===== src/rtl/bsg_wait_cycles_array.sv =====
// bsg_wait_cycles_array: els_p independent, runtime-programmable wait timers.
// Each channel is armed by an activate pulse carrying its own cycle count N,
// holds ready_r_o low while counting, and pulses done_o on expiry. Channels
// can run one-shot or periodic (auto-reload), and can be cancelled or
// retriggered at any time.
module bsg_wait_cycles_array #(
  parameter int els_p        = 4,
  parameter int max_cycles_p = 255,
  parameter int width_p      = $clog2(max_cycles_p + 1)
) (
  input  logic                     clk,
  input  logic                     reset,
  input  logic [els_p-1:0]         activate_i,
  input  logic [els_p*width_p-1:0] cycles_i,
  input  logic [els_p-1:0]         periodic_i,
  input  logic [els_p-1:0]         cancel_i,
  output logic [els_p-1:0]         ready_r_o,
  output logic [els_p-1:0]         done_o,
  output logic                     all_ready_o
);

  typedef enum logic {
    S_IDLE = 1'b0,
    S_WAIT = 1'b1
  } state_e;

  localparam logic [width_p-1:0] one_c = width_p'(1);

  genvar gi;
  generate
    for (gi = 0; gi < els_p; gi++) begin : ch
      state_e             state_reg, state_next;
      logic [width_p-1:0] count_reg, count_next;
      logic [width_p-1:0] len_reg, len_next;
      logic               periodic_reg, periodic_next;
      logic               ready_reg, ready_next;
      logic               done_reg, done_next;
      logic [width_p-1:0] n_in;

      assign n_in = cycles_i[gi*width_p +: width_p];

      // Channel state register; reset returns the channel to idle/ready.
      always_ff @(posedge clk) begin
        if (reset) begin
          state_reg    <= S_IDLE;
          count_reg    <= '0;
          len_reg      <= '0;
          periodic_reg <= 1'b0;
          ready_reg    <= 1'b1;
          done_reg     <= 1'b0;
        end else begin
          state_reg    <= state_next;
          count_reg    <= count_next;
          len_reg      <= len_next;
          periodic_reg <= periodic_next;
          ready_reg    <= ready_next;
          done_reg     <= done_next;
        end
      end

      // Next-state logic: cancel beats activate, activate (retrigger) beats
      // expiry, so an aborted or overridden wait never emits a done pulse.
      always_comb begin
        state_next    = state_reg;
        count_next    = count_reg;
        len_next      = len_reg;
        periodic_next = periodic_reg;
        ready_next    = ready_reg;
        done_next     = 1'b0;
        if (cancel_i[gi]) begin
          state_next = S_IDLE;
          count_next = '0;
          ready_next = 1'b1;
        end else if (activate_i[gi]) begin
          if (n_in != '0) begin
            state_next    = S_WAIT;
            count_next    = n_in;
            len_next      = n_in;
            periodic_next = periodic_i[gi];
            ready_next    = 1'b0;
          end else begin
            // Zero-length wait completes immediately; periodic N=0 is a no-op.
            state_next = S_IDLE;
            count_next = '0;
            ready_next = 1'b1;
            done_next  = ~periodic_i[gi];
          end
        end else if (state_reg == S_WAIT) begin
          if (count_reg == one_c) begin
            done_next = 1'b1;
            if (periodic_reg) begin
              count_next = len_reg;
            end else begin
              state_next = S_IDLE;
              count_next = '0;
              ready_next = 1'b1;
            end
          end else begin
            count_next = count_reg - one_c;
          end
        end
      end

      // A waiting channel always holds a nonzero count.
      assert property (@(posedge clk) disable iff (reset)
                       (state_reg == S_WAIT) |-> (count_reg != '0));

      assign ready_r_o[gi] = ready_reg;
      assign done_o[gi]    = done_reg;
    end
  endgenerate

  assign all_ready_o = &ready_r_o;

endmodule


===== config.mk =====
export PLATFORM = ihp-sg13g2
export DESIGN_NAME = bsg_wait_cycles_array
export DESIGN_NICKNAME = d
export VERILOG_FILES = /design/src/rtl/bsg_wait_cycles_array.sv
export SDC_FILE = /design/constraint.sdc
export NUM_CORES = 1
export LEC_CHECK = 0
export BUFFER_PORTS_ARGS = -buffer_cell sg13g2_buf_2
export CAP_MARGIN = 20
export CORE_ASPECT_RATIO = 1.75
export CORE_MARGIN = 20
export CORE_UTILIZATION = 59
export DETAILED_ROUTE_END_ITERATION = 7
export PLACE_DENSITY_LB_ADDON = 0.3
export REMOVE_ABC_BUFFERS = 1
export SLEW_MARGIN = 20
export SYNTH_ARGS = -nofsm -noshare
export SYNTH_HDL_FRONTEND = slang
export SYNTH_SLANG_ARGS = --single-unit

===== constraint.sdc =====
create_clock -name clk -period 1.25 [get_ports clk]
set_input_delay 0.0625 -clock clk [delete_from_list [all_inputs] [get_ports clk]]
set_output_delay 0.0625 -clock clk [all_outputs]
set_load 0.03 [all_outputs]

Word-level counts from Yosys, hierarchy flattened. Index checks and enable logic that the tools add are counted. Widths: inputs -> output; s select.

$add $sub $neg: 4. Eq/ne operators: 8. Multiplexer cells: 76. Bitwise operators: 8. Reductions and logical operators: 25.

Operators with widths (count): $mux 8 (20); $mux 1 (56); $eq 8x1->1 const B (4); $reduce_bool 8->1 (4); $sub 8x1->8 const B (4); $reduce_and 3->1 (8); $reduce_bool 2->1 (8); $ne 2x2->1 const B (4); $not 1->1 (8); $reduce_or 2->1 (4); $reduce_and 4->1 (1).

Register bits: 80. Output and inout bits: 9. Word-level logic and storage cells: 145.

Longest topological paths before layout. Gate-level depths: netlist (run 1).

Depth after elaboration: 4. Mapped depth: 7. Gate-level depth less buffers: 5.

Worst setup path before layout (run 1). OpenSTA, ideal clock, no wires.

Kind: register to register. From: reg ch[0].count_reg[3]. To: reg ch[0].count_reg[4]. Library setup time: 128 ps. Arrival: 946 ps. Required time: 1122 ps. Path slack: 177 ps. Cell stages (with the launch flop): 7. Cells stage by stage: dfrbpq_1 > or4_1 > nor4_2 > and3_1 > buf_4 > nand3_1 > o21ai_1.

Longest elaborated chain between the ends: 4. Elaborated cells on any way between the ends: 5. Classes of those cells: add/sub: 1; eq/ne: 1; mux: 3.

RTL lines: from (decl) (RTL line 33) `logic [width_p-1:0] count_reg, count_next;`; from (signal assigned) (RTL line 53) `count_reg <= count_next;`; $sub 8x1->8 or $eq 8x1->1 (tied branches) (RTL line 99, 89); $mux 8 (*) (RTL line 89) `if (count_reg == one_c) begin`; $mux 8 (*) (RTL line 88) `end else if (state_reg == S_WAIT) begin`; $mux 8 (*) (RTL line 74) `end else if (activate_i[gi]) begin`.

Mark *: on every way between the ends. The rest lies on a longest branch, timed or not. The select of a mux whose other input is x is not followed. A chain may end at the register's enable or synchronous reset.

Worst setup path after layout (run 1).
From: in cycles_i[19]. To: reg ch[2].len_reg[5].

Longest elaborated chain between the ends: 2.

RTL lines: from (decl) (RTL line 14) `input logic [els_p*width_p-1:0] cycles_i,`; $reduce_bool 8->1 (RTL line 75) `if (n_in != '0) begin`; $reduce_and 3->1 (no line); to (signal assigned) (RTL line 54) `len_reg <= len_next;`; to (decl) (RTL line 34) `logic [width_p-1:0] len_reg, len_next;`.

Every way passes these cells.

==> impl_metrics.json, run 1 <==
{
  "cts.clk_slew.worst_paths_ns": 0.03,
  "hold_viol": 0,
  "synth-seq-cells": 80,
  "internal_power_uw": 5750,
  "final_layout_size_suffix_gt1_frac": 0.119,
  "pwr_density_cell_nw_per_um2": 656,
  "initial_utilization": 0.609,
  "yosysWarnings": 1,
  "antenna_left": 0,
  "nWellTaps": 0,
  "maxCapViolations": 0,
  "p_total_uw": 6920,
  "wl_mm": 16.2,
  "io_pins": 55,
  "p_leak_uw": 0.258,
  "post-route-drc-count": 0,
  "drt_iter0_drc": 260,
  "synth.avg_cell_area_um2": 15.1,
  "dpl.cell_count": 669,
  "area_growth_pct": 29.1,
  "setup_tns_ns": 0,
  "hold_class": "in2reg",
  "synth_cells": 542,
  "port_buffers": 54,
  "grt_pass1_vias": 4254,
  "dominantRegCellSynth": "dfrbpq_1",
  "violations": "fanout limit",
  "drv_fanout": 1,
  "fin_nets": 773,
  "placed_area_um2": 9140,
  "path_class": "in2reg",
  "critPathRequiredTime_ns": 1.42,
  "cts_tree": "built",
  "worst_slack_ns": 0.0566,
  "skew_ns": 0.00688,
  "dp_hpwl_mm": 12.2,
  "preCtsSetupSlack_ns": 0.0594,
  "synth_top_cell_area_share": 0.480,
  "setup_violations": 0,
  "core_um2": 13400,
  "n_fill_cell": 543,
  "wl_per_cell_um": 22.4,
  "path_max_fanout": 8,
  "final.min_clock_period_ns": 1.19,
  "p_clk_frac": 0.393,
  "rows": 40,
  "gp_congestion": 0.506,
  "grt_pass1_wl_mm": 26.1,
  "first_pass_iters": 5,
  "status": "finished with violations",
  "ir_worst_vdd_mv": 10.1,
  "vias_per_cell": 6.09,
  "worst_slew_pin_slew_ns": 0.260,
  "rsz0062_at_grt": "true",
  "yosys-top-cells-count": "nand2_1, dfrbpq_1, a21oi_1",
  "comb_power_share": 0.081,
  "clk_latency_ns": 0.29,
  "die_height_um": 196,
  "dieArea_um2": 25200,
  "synth.area.top_cells": "dfrbpq_1, nand2_1, a21oi_1",
  "fin_area_um2": 10600,
  "grt_max_degree": 17,
  "synth_area_leader_cell": "dfrbpq_1",
  "cts_root_buf": "buf_8",
  "cts_max_level": 4,
  "sequentialPowerShare": 0.525,
  "synth.most_common_cell": "nand2_1",
  "vias": 4415,
  "max_freq_mhz": 838,
  "synth_seq_area_share": 0.480,
  "start_kind": "input port",
  "slew_violations": 0,
  "power.switching_uw": 1180,
  "relSlewSlack": 0.896,
  "die_w_um": 129,
  "grt_remaining_overflow": 0,
  "synth_area_um2": 8170,
  "yosysUniqueCellTypes": 32,
  "cts_buffer_depth": 2,
  "grt.total_usage": 0.0911,
  "p_sw_frac": 0.170,
  "antenna_found_initial": 0,
  "cp-end-kind": "flip-flop",
  "cts.sink_count": 80,
  "numCtsBuffers": 17,
  "antenna_cells": 0,
  "stdcell_count": 725,
  "worstPathArrival_ns": 1.37,
  "fin_crit_sh": 0.955
}
-- per-stage QoR --
step,util,hold slack [ns]
floorplan,-,0.115
global placement,0.681,0.250
detailed placement,0.681,0.253
CTS,0.781,0.00484
global route,0.786,0.0117
finish,0.786,0.0215
-- cell families after synthesis --
family,share of synthesized area
simple gates,0.279
compound gates,0.145
flops,0.480
buf+inv,0.0582
xor+xnor,0.0266
mux,0.0111
other cells,0.000888
-- metal layers --
layer   up-vias  track usage  wire length [µm]
Metal5        -            0                 2
Metal4        2     0.000715               978
Metal3      191        0.117              5930
Metal2     1995        0.260              9300
Metal1     2227            -                 -
-- cell type report --
type	count	area, µm²	area share
repair buffers	133	1420	0.134
flip-flops and latches	80	3920	0.371
inverters	17	92.5	0.00877
clock buffers	17	749	0.0710
tie cells	80	581	0.0550
multi-input cells	398	3790	0.360
-- layout by cell type, fill, tap and decap left out, types with 12 or more instances in the layout --
cell | Yosys | routed
dlygate4sd3_1 | 0 | 37
nor3_1 | 31 | 30
nand2_1 | 82 | 82
buf_16 | 0 | 16
a21oi_1 | 60 | 60
buf_2 | 10 | 55
nand3_1 | 20 | 20
dfrbpq_1 | 80 | 80
buf_1 | 33 | 40
nor2_1 | 31 | 31
o21ai_1 | 44 | 44
nand2b_1 | 13 | 12
inv_1 | 17 | 17
tiehi | 1 | 80
or2_1 | 12 | 12
-- worst max-delay path, stage by stage --
cell           delay, ns
dlygate4sd3_1       0.37
buf_2               0.09
nor4_1              0.23
a21oi_1             0.19
nor2b_1             0.13
buf_1               0.15
nand2_1             0.07
a21oi_1             0.07
-- final timing paths --
path | start | end | slack [ns] | cells after the start
worst min-delay path | cancel_i[2] | ch[2].periodic_reg | 0.02 | 4
worst min register to register | ch[1].len_reg[5] | ch[1].count_reg[5] | 0.29 | 2
worst max-delay path | cycles_i[19] | ch[2].len_reg[5] | 0.06 | 8
worst max register to register | ch[0].count_reg[3] | ch[0].count_reg[0] | 0.06 | 6
-- timing repair --
item,CTS,global route
hold buffers,36,1
setup buffers,0,2
gates resized for setup,0,4
endpoints found under the hold margin,47,1
endpoints found under the setup margin,0,22
-- power by group through the flow --
stage / Combinational, µW / Sequential, µW / Clock, µW
floorplan: 275 / 3660 / 0
global placement: 456 / 3660 / 0
detailed placement: 472 / 3670 / 0
CTS: 544 / 3640 / 2760
global route: 621 / 3640 / 2870
finish: 563 / 3640 / 2720
Power figures use the tool's default switching activity.
==> run 2: changes to the inputs <==
- CORE_MARGIN: 20 -> unset
==> run 2 against run 1 <==
Effect of this change:
- the flow still finishes with violations (fanout limit)
- combinational power up 1%
- clock power hardly changed
- power about the same
- global-route usage up 0.90 points
- sequential share of layout area is essentially flat
- die area is 6.3% lower
- core utilization up 0.58 points
- critical endpoint is now ch[0].count_reg[6]
- largest power group unchanged
==> impl_metrics.json, run 2 (synthesis results as in run 1) <==
{
  "setup_violations": 0,
  "cp-end-kind": "flip-flop",
  "layout_common_cells": "nand2_1, tiehi, dfrbpq_1",
  "io_pins": 55,
  "numCtsBuffers": 17,
  "dpl.cell_count": 668,
  "grt_remaining_overflow": 0,
  "cts_buffer_depth": 2,
  "drv_fanout": 1,
  "min_delay_worst_endpoint": "ch[2].state_reg",
  "fin_crit_sh": 0.957,
  "worstPathArrival_ns": 1.36,
  "post-route-drc-count": 0,
  "antenna_left": 0,
  "maxCapViolations": 0,
  "final.min_clock_period_ns": 1.20,
  "wl_mm": 16.7,
  "internal_power_uw": 5750,
  "cts.sink_count": 80,
  "r2r_end": "ch[0].count_reg[6]",
  "antenna_found_initial": 0,
  "path_class": "reg2reg",
  "grt.total_usage": 0.100,
  "comb_power_share": 0.082,
  "grt_max_degree": 17,
  "first_pass_iters": 4,
  "whs_ns": 0.0196,
  "p_clk_frac": 0.392,
  "rsz0062_at_grt": "true",
  "pwr_density_cell_nw_per_um2": 655,
  "skew_ns": 0.00336,
  "p_total_uw": 6920,
  "metal2_usage": 0.301,
  "power.switching_uw": 1170,
  "violations": "fanout limit",
  "final_layout_size_suffix_gt1_frac": 0.134,
  "drt_iter0_drc": 339,
  "grt_pass1_vias": 4209,
  "fin_area_um2": 10600,
  "critPathRequiredTime_ns": 1.41,
  "hold_viol": 0,
  "use_metal4": 0.00120,
  "gp_congestion": 0.497,
  "initial_utilization": 0.612,
  "wl_per_cell_um": 23.1,
  "area_growth_pct": 29.4,
  "layout.cells.most_common": "nand2_1",
  "rr_worst_depth": 5,
  "path_max_fanout": 7,
  "dieArea_um2": 23600,
  "sequentialPowerShare": 0.526,
  "stdcell_count": 725,
  "min_from": "cancel_i[2]",
  "cts.clk_slew.worst_paths_ns": 0.03,
  "vias_per_cell": 6.07,
  "cts_root_buf": "buf_8",
  "start_kind": "flip-flop",
  "hold_class": "in2reg",
  "min_path_cells": 3,
  "fin_nets": 773,
  "grtUsagemetal3": 0.122,
  "p_sw_frac": 0.170,
  "nWellTaps": 0,
  "core_um2": 13400,
  "max_freq_mhz": 836,
  "relSlewSlack": 0.889,
  "ir_worst_vdd_mv": 5.59,
  "cts_max_level": 4,
  "grt_most_used_layer": "Metal2",
  "vias": 4399,
  "status": "finished with violations",
  "dp_hpwl_mm": 12.3,
  "utilization": 0.792,
  "port_buffers": 54,
  "grt_pass1_wl_mm": 26.8,
  "reg2reg_from": "ch[0].count_reg[6]",
  "die_height_um": 191,
  "slew_violations": 0,
  "cts_tree": "built",
  "antenna_cells": 0,
  "die_w_um": 124,
  "rows": 40,
  "placed_area_um2": 9140,
  "p_leak_uw": 0.251,
  "clk_latency_ns": 0.29,
  "worst_slew_pin_slew_ns": 0.278,
  "reg2reg_setup_slack_ns": 0.05
}
==> run 2: cell count changes in the layout (fill, tap and decap cells not counted), sizes merged <==
cell | before | now
dlygate4sd3 | 37 | 34
buf | 113 | 116
==> run 2: repair_timing <==
| item | CTS | global route |
|---|---|---|
| resized for setup | 0 | 13 |
| endpoints found under the setup margin | 0 | 36 |
| setup buffers | 0 | 6 |
| endpoints found under the hold margin | 47 | 0 |
| hold buffers | 34 | 0 |
==> run 2: critical path, stage by stage, from the launching register on <==
cell      delay (ns)
dfrbpq_2        0.18
or4_1           0.24
nor4_2          0.21
and3_2          0.25
a221oi_1        0.11
nor2_1          0.08
==> run 2: per-stage QoR <==
stage,worst slack [ns],TNS [ns]
3_5_place_dp,0.0514,0
4_1_cts,0.0188,0
2_1_floorplan,0.186,0
6_report,0.0538,0
3_3_place_gp,0.0875,0
5_1_grt,-0.0150,-0.0195
==> run 2: per-layer routing <==
| layer | up-vias | routed length (µm) | share of wire |
|---|---|---|---|
| Metal1 | 2231 | - | - |
| Metal2 | 1970 | 9870 | 0.59 |
| Metal3 | 198 | 5730 | 0.34 |
| Metal4 | 0 | 1120 | 0.067 |
| Metal5 | - | 0 | 0 |
==> run 2: worst max-delay path by stage <==
stage                          to               start  cells past startpoint  slack, ns
2_1_floorplan  ch[0].count_reg[5]  ch[0].count_reg[3]                      5       0.19
3_3_place_gp   ch[1].count_reg[3]  ch[1].count_reg[5]                      5       0.09
3_5_place_dp   ch[0].count_reg[6]  ch[0].count_reg[3]                      5       0.05
4_1_cts        ch[1].count_reg[5]  ch[1].count_reg[5]                      5       0.02
5_1_grt        ch[0].count_reg[6]  ch[0].count_reg[6]                      5      -0.01
6_report       ch[0].count_reg[6]  ch[0].count_reg[6]                      5       0.05
==> run 2: area by class of cell <==
| class | instances | area, µm² |
|---|---|---|
| Multi-Input combinational cell | 398 | 3820 |
| Tie cell | 80 | 581 |
| Fill cell | 523 | 2780 |
| Timing Repair Buffer | 133 | 1400 |
| Inverter | 17 | 92.5 |
| Clock buffer | 17 | 749 |
| Sequential cell | 80 | 3930 |
==> run 2: power by group through the flow <==
stage | clock network [µW] | registers [µW] | logic [µW]
3_3_place_gp | 0 | 3660 | 459
5_1_grt | 2840 | 3650 | 625
4_1_cts | 2740 | 3640 | 543
2_1_floorplan | 0 | 3660 | 275
6_report | 2710 | 3640 | 569
3_5_place_dp | 0 | 3670 | 472
==> run 3: changes to the inputs <==
- CORE_UTILIZATION: 59 -> 39
==> run 3 against run 2 <==
Effect of this change:
- the run still ends with fanout limit unresolved
- core utilization down 28 points
- fmax increased by 0.16%
- combinational power shrank 1%
- die area up 38%
- non-clock buffer count grew 1
- register-to-register slack is essentially flat
- hold slack worse by 0.0039 ns
- global-route usage is 2.9 points lower
- count of clock-buffer cells in the layout did not move
- power increased by 0.18%
- clock skew rose by 0.0053 ns
- first-iteration DRC count shrank 27%
==> impl_metrics.json, run 3 (synthesis results as in run 1) <==
{
  "status": "finished with violations",
  "violations": "fanout limit",
  "grt.total_usage": 0.0709,
  "drv_fanout": 1,
  "antenna_cells": 0,
  "whs_ns": 0.0157,
  "port_buffers": 54,
  "initial_utilization": 0.397,
  "n_fill_cell": 1213,
  "pwr_density_cell_nw_per_um2": 658,
  "relSlewSlack": 0.897,
  "antenna_left": 0,
  "layout.cells.most_common": "nand2_1",
  "grt_pass1_vias": 4233,
  "dieArea_um2": 32700,
  "vias": 4330,
  "cts_tree": "built",
  "post-route-drc-count": 0,
  "cts_buffer_depth": 2,
  "reg2reg_setup_slack_ns": 0.06,
  "wl_per_cell_um": 23.1,
  "hold_class": "in2reg",
  "io_pins": 55,
  "clk_latency_ns": 0.30,
  "die_w_um": 144,
  "critPathSlowestCell": "or4_1",
  "p_total_uw": 6940,
  "cts_root_buf": "buf_8",
  "first_pass_iters": 4,
  "dp_hpwl_mm": 13.0,
  "ir_worst_vdd_mv": 8.85,
  "area_growth_pct": 29.0,
  "cts.clk_slew.worst_paths_ns": 0.03,
  "utilization": 0.512,
  "layout_common_cells": "nand2_1, dfrbpq_1, tiehi",
  "dpl.cell_count": 669,
  "drt_iter0_drc": 249,
  "cts.sink_count": 80,
  "grt_remaining_overflow": 0,
  "setup_violations": 0,
  "grt_pass1_wl_mm": 26.6,
  "antenna_found_initial": 0,
  "worst_path_largest_cell_delay_ns": 0.31,
  "gp_congestion": 0.503,
  "grt_max_degree": 17,
  "p_leak_uw": 0.683,
  "worst_slew_pin_slew_ns": 0.258,
  "cp-end-kind": "flip-flop",
  "skew_ns": 0.00861,
  "maxCapViolations": 0,
  "die_height_um": 226,
  "cpMostUsedCell": "nor3_1",
  "core_um2": 20600,
  "nWellTaps": 0,
  "setup_tns_ns": 0,
  "fin_crit_sh": 0.955,
  "cts_max_level": 4,
  "path_max_fanout": 7,
  "final.min_clock_period_ns": 1.19,
  "vias_per_cell": 5.96,
  "final_layout_size_suffix_gt1_frac": 0.121,
  "critical_path.cell_chain": "or4_1 > nor3_1 > nand4_1 > a22oi_1 > nor3_1",
  "worstPathArrival_ns": 1.36,
  "max_freq_mhz": 837,
  "path_class": "reg2reg",
  "numCtsBuffers": 17,
  "start_kind": "flip-flop",
  "rows": 50,
  "fin_nets": 774,
  "wl_mm": 16.8,
  "slew_violations": 0,
  "stdcell_count": 726,
  "critPathRequiredTime_ns": 1.42,
  "hold_viol": 0
}
-- run 3: cell count changes in the layout (fill, tap and decap cells not counted), sizes merged --
cell	before	now
dlygate4sd3	34	36
buf	116	115
-- run 3: final timing paths --
| kind | to | cells past startpoint | from |
|---|---|---|---|
| setup / recovery | ch[3].count_reg[6] | 5 | ch[3].count_reg[1] |
| hold / removal | ch[3].count_reg[3] | 3 | activate_i[3] |
| setup reg to reg | ch[3].count_reg[6] | 5 | ch[3].count_reg[1] |
| hold reg to reg | ch[1].count_reg[3] | 2 | ch[1].len_reg[3] |
-- run 3: area by class of cell --
cell class	count	area [µm²]	area share
flip-flops and latches	80	3920	0.372
multi-input cells	398	3790	0.360
repair buffers	134	1410	0.134
clock buffers	17	749	0.0711
tie cells	80	581	0.0551
inverters	17	92.5	0.00877
-- run 3: power breakdown --
part           switching, µW  internal (µW)  total, µW
sequential              60.3           3580       3640
combinational            306            255        561
clock                    821           1910       2730
-- run 3: critical path: cells and delay by family, from the launching register on --
| kind | cells | cell delay (ns) |
|---|---|---|
| DFF | 1 | 0.22 |
| and+or+nand+nor | 4 | 0.72 |
| AOI/OAI and AO/OA | 1 | 0.13 |
-- run 3: stage by stage --
stage               cell area [µm²]  worst slack, ns
finish                        10500           0.0558
global route                  10500          -0.0180
CTS                           10500           0.0348
detailed placement             9150           0.0519
global placement               9150            0.102
floorplan                      8360            0.186
-- run 3: layer usage --
metal,vias up,track usage,routed length [µm]
Metal1,2234,-,-
Metal2,1972,0.206,9950
Metal3,124,0.0924,6240
Metal4,0,0,601
Metal5,-,0,0
-- run 3: repair_timing --
item | CTS | global route
gates resized for setup | 0 | 4
setup endpoints to repair | 0 | 25
hold buffers | 36 | 0
setup buffers | 0 | 4
hold endpoints to repair | 43 | 0
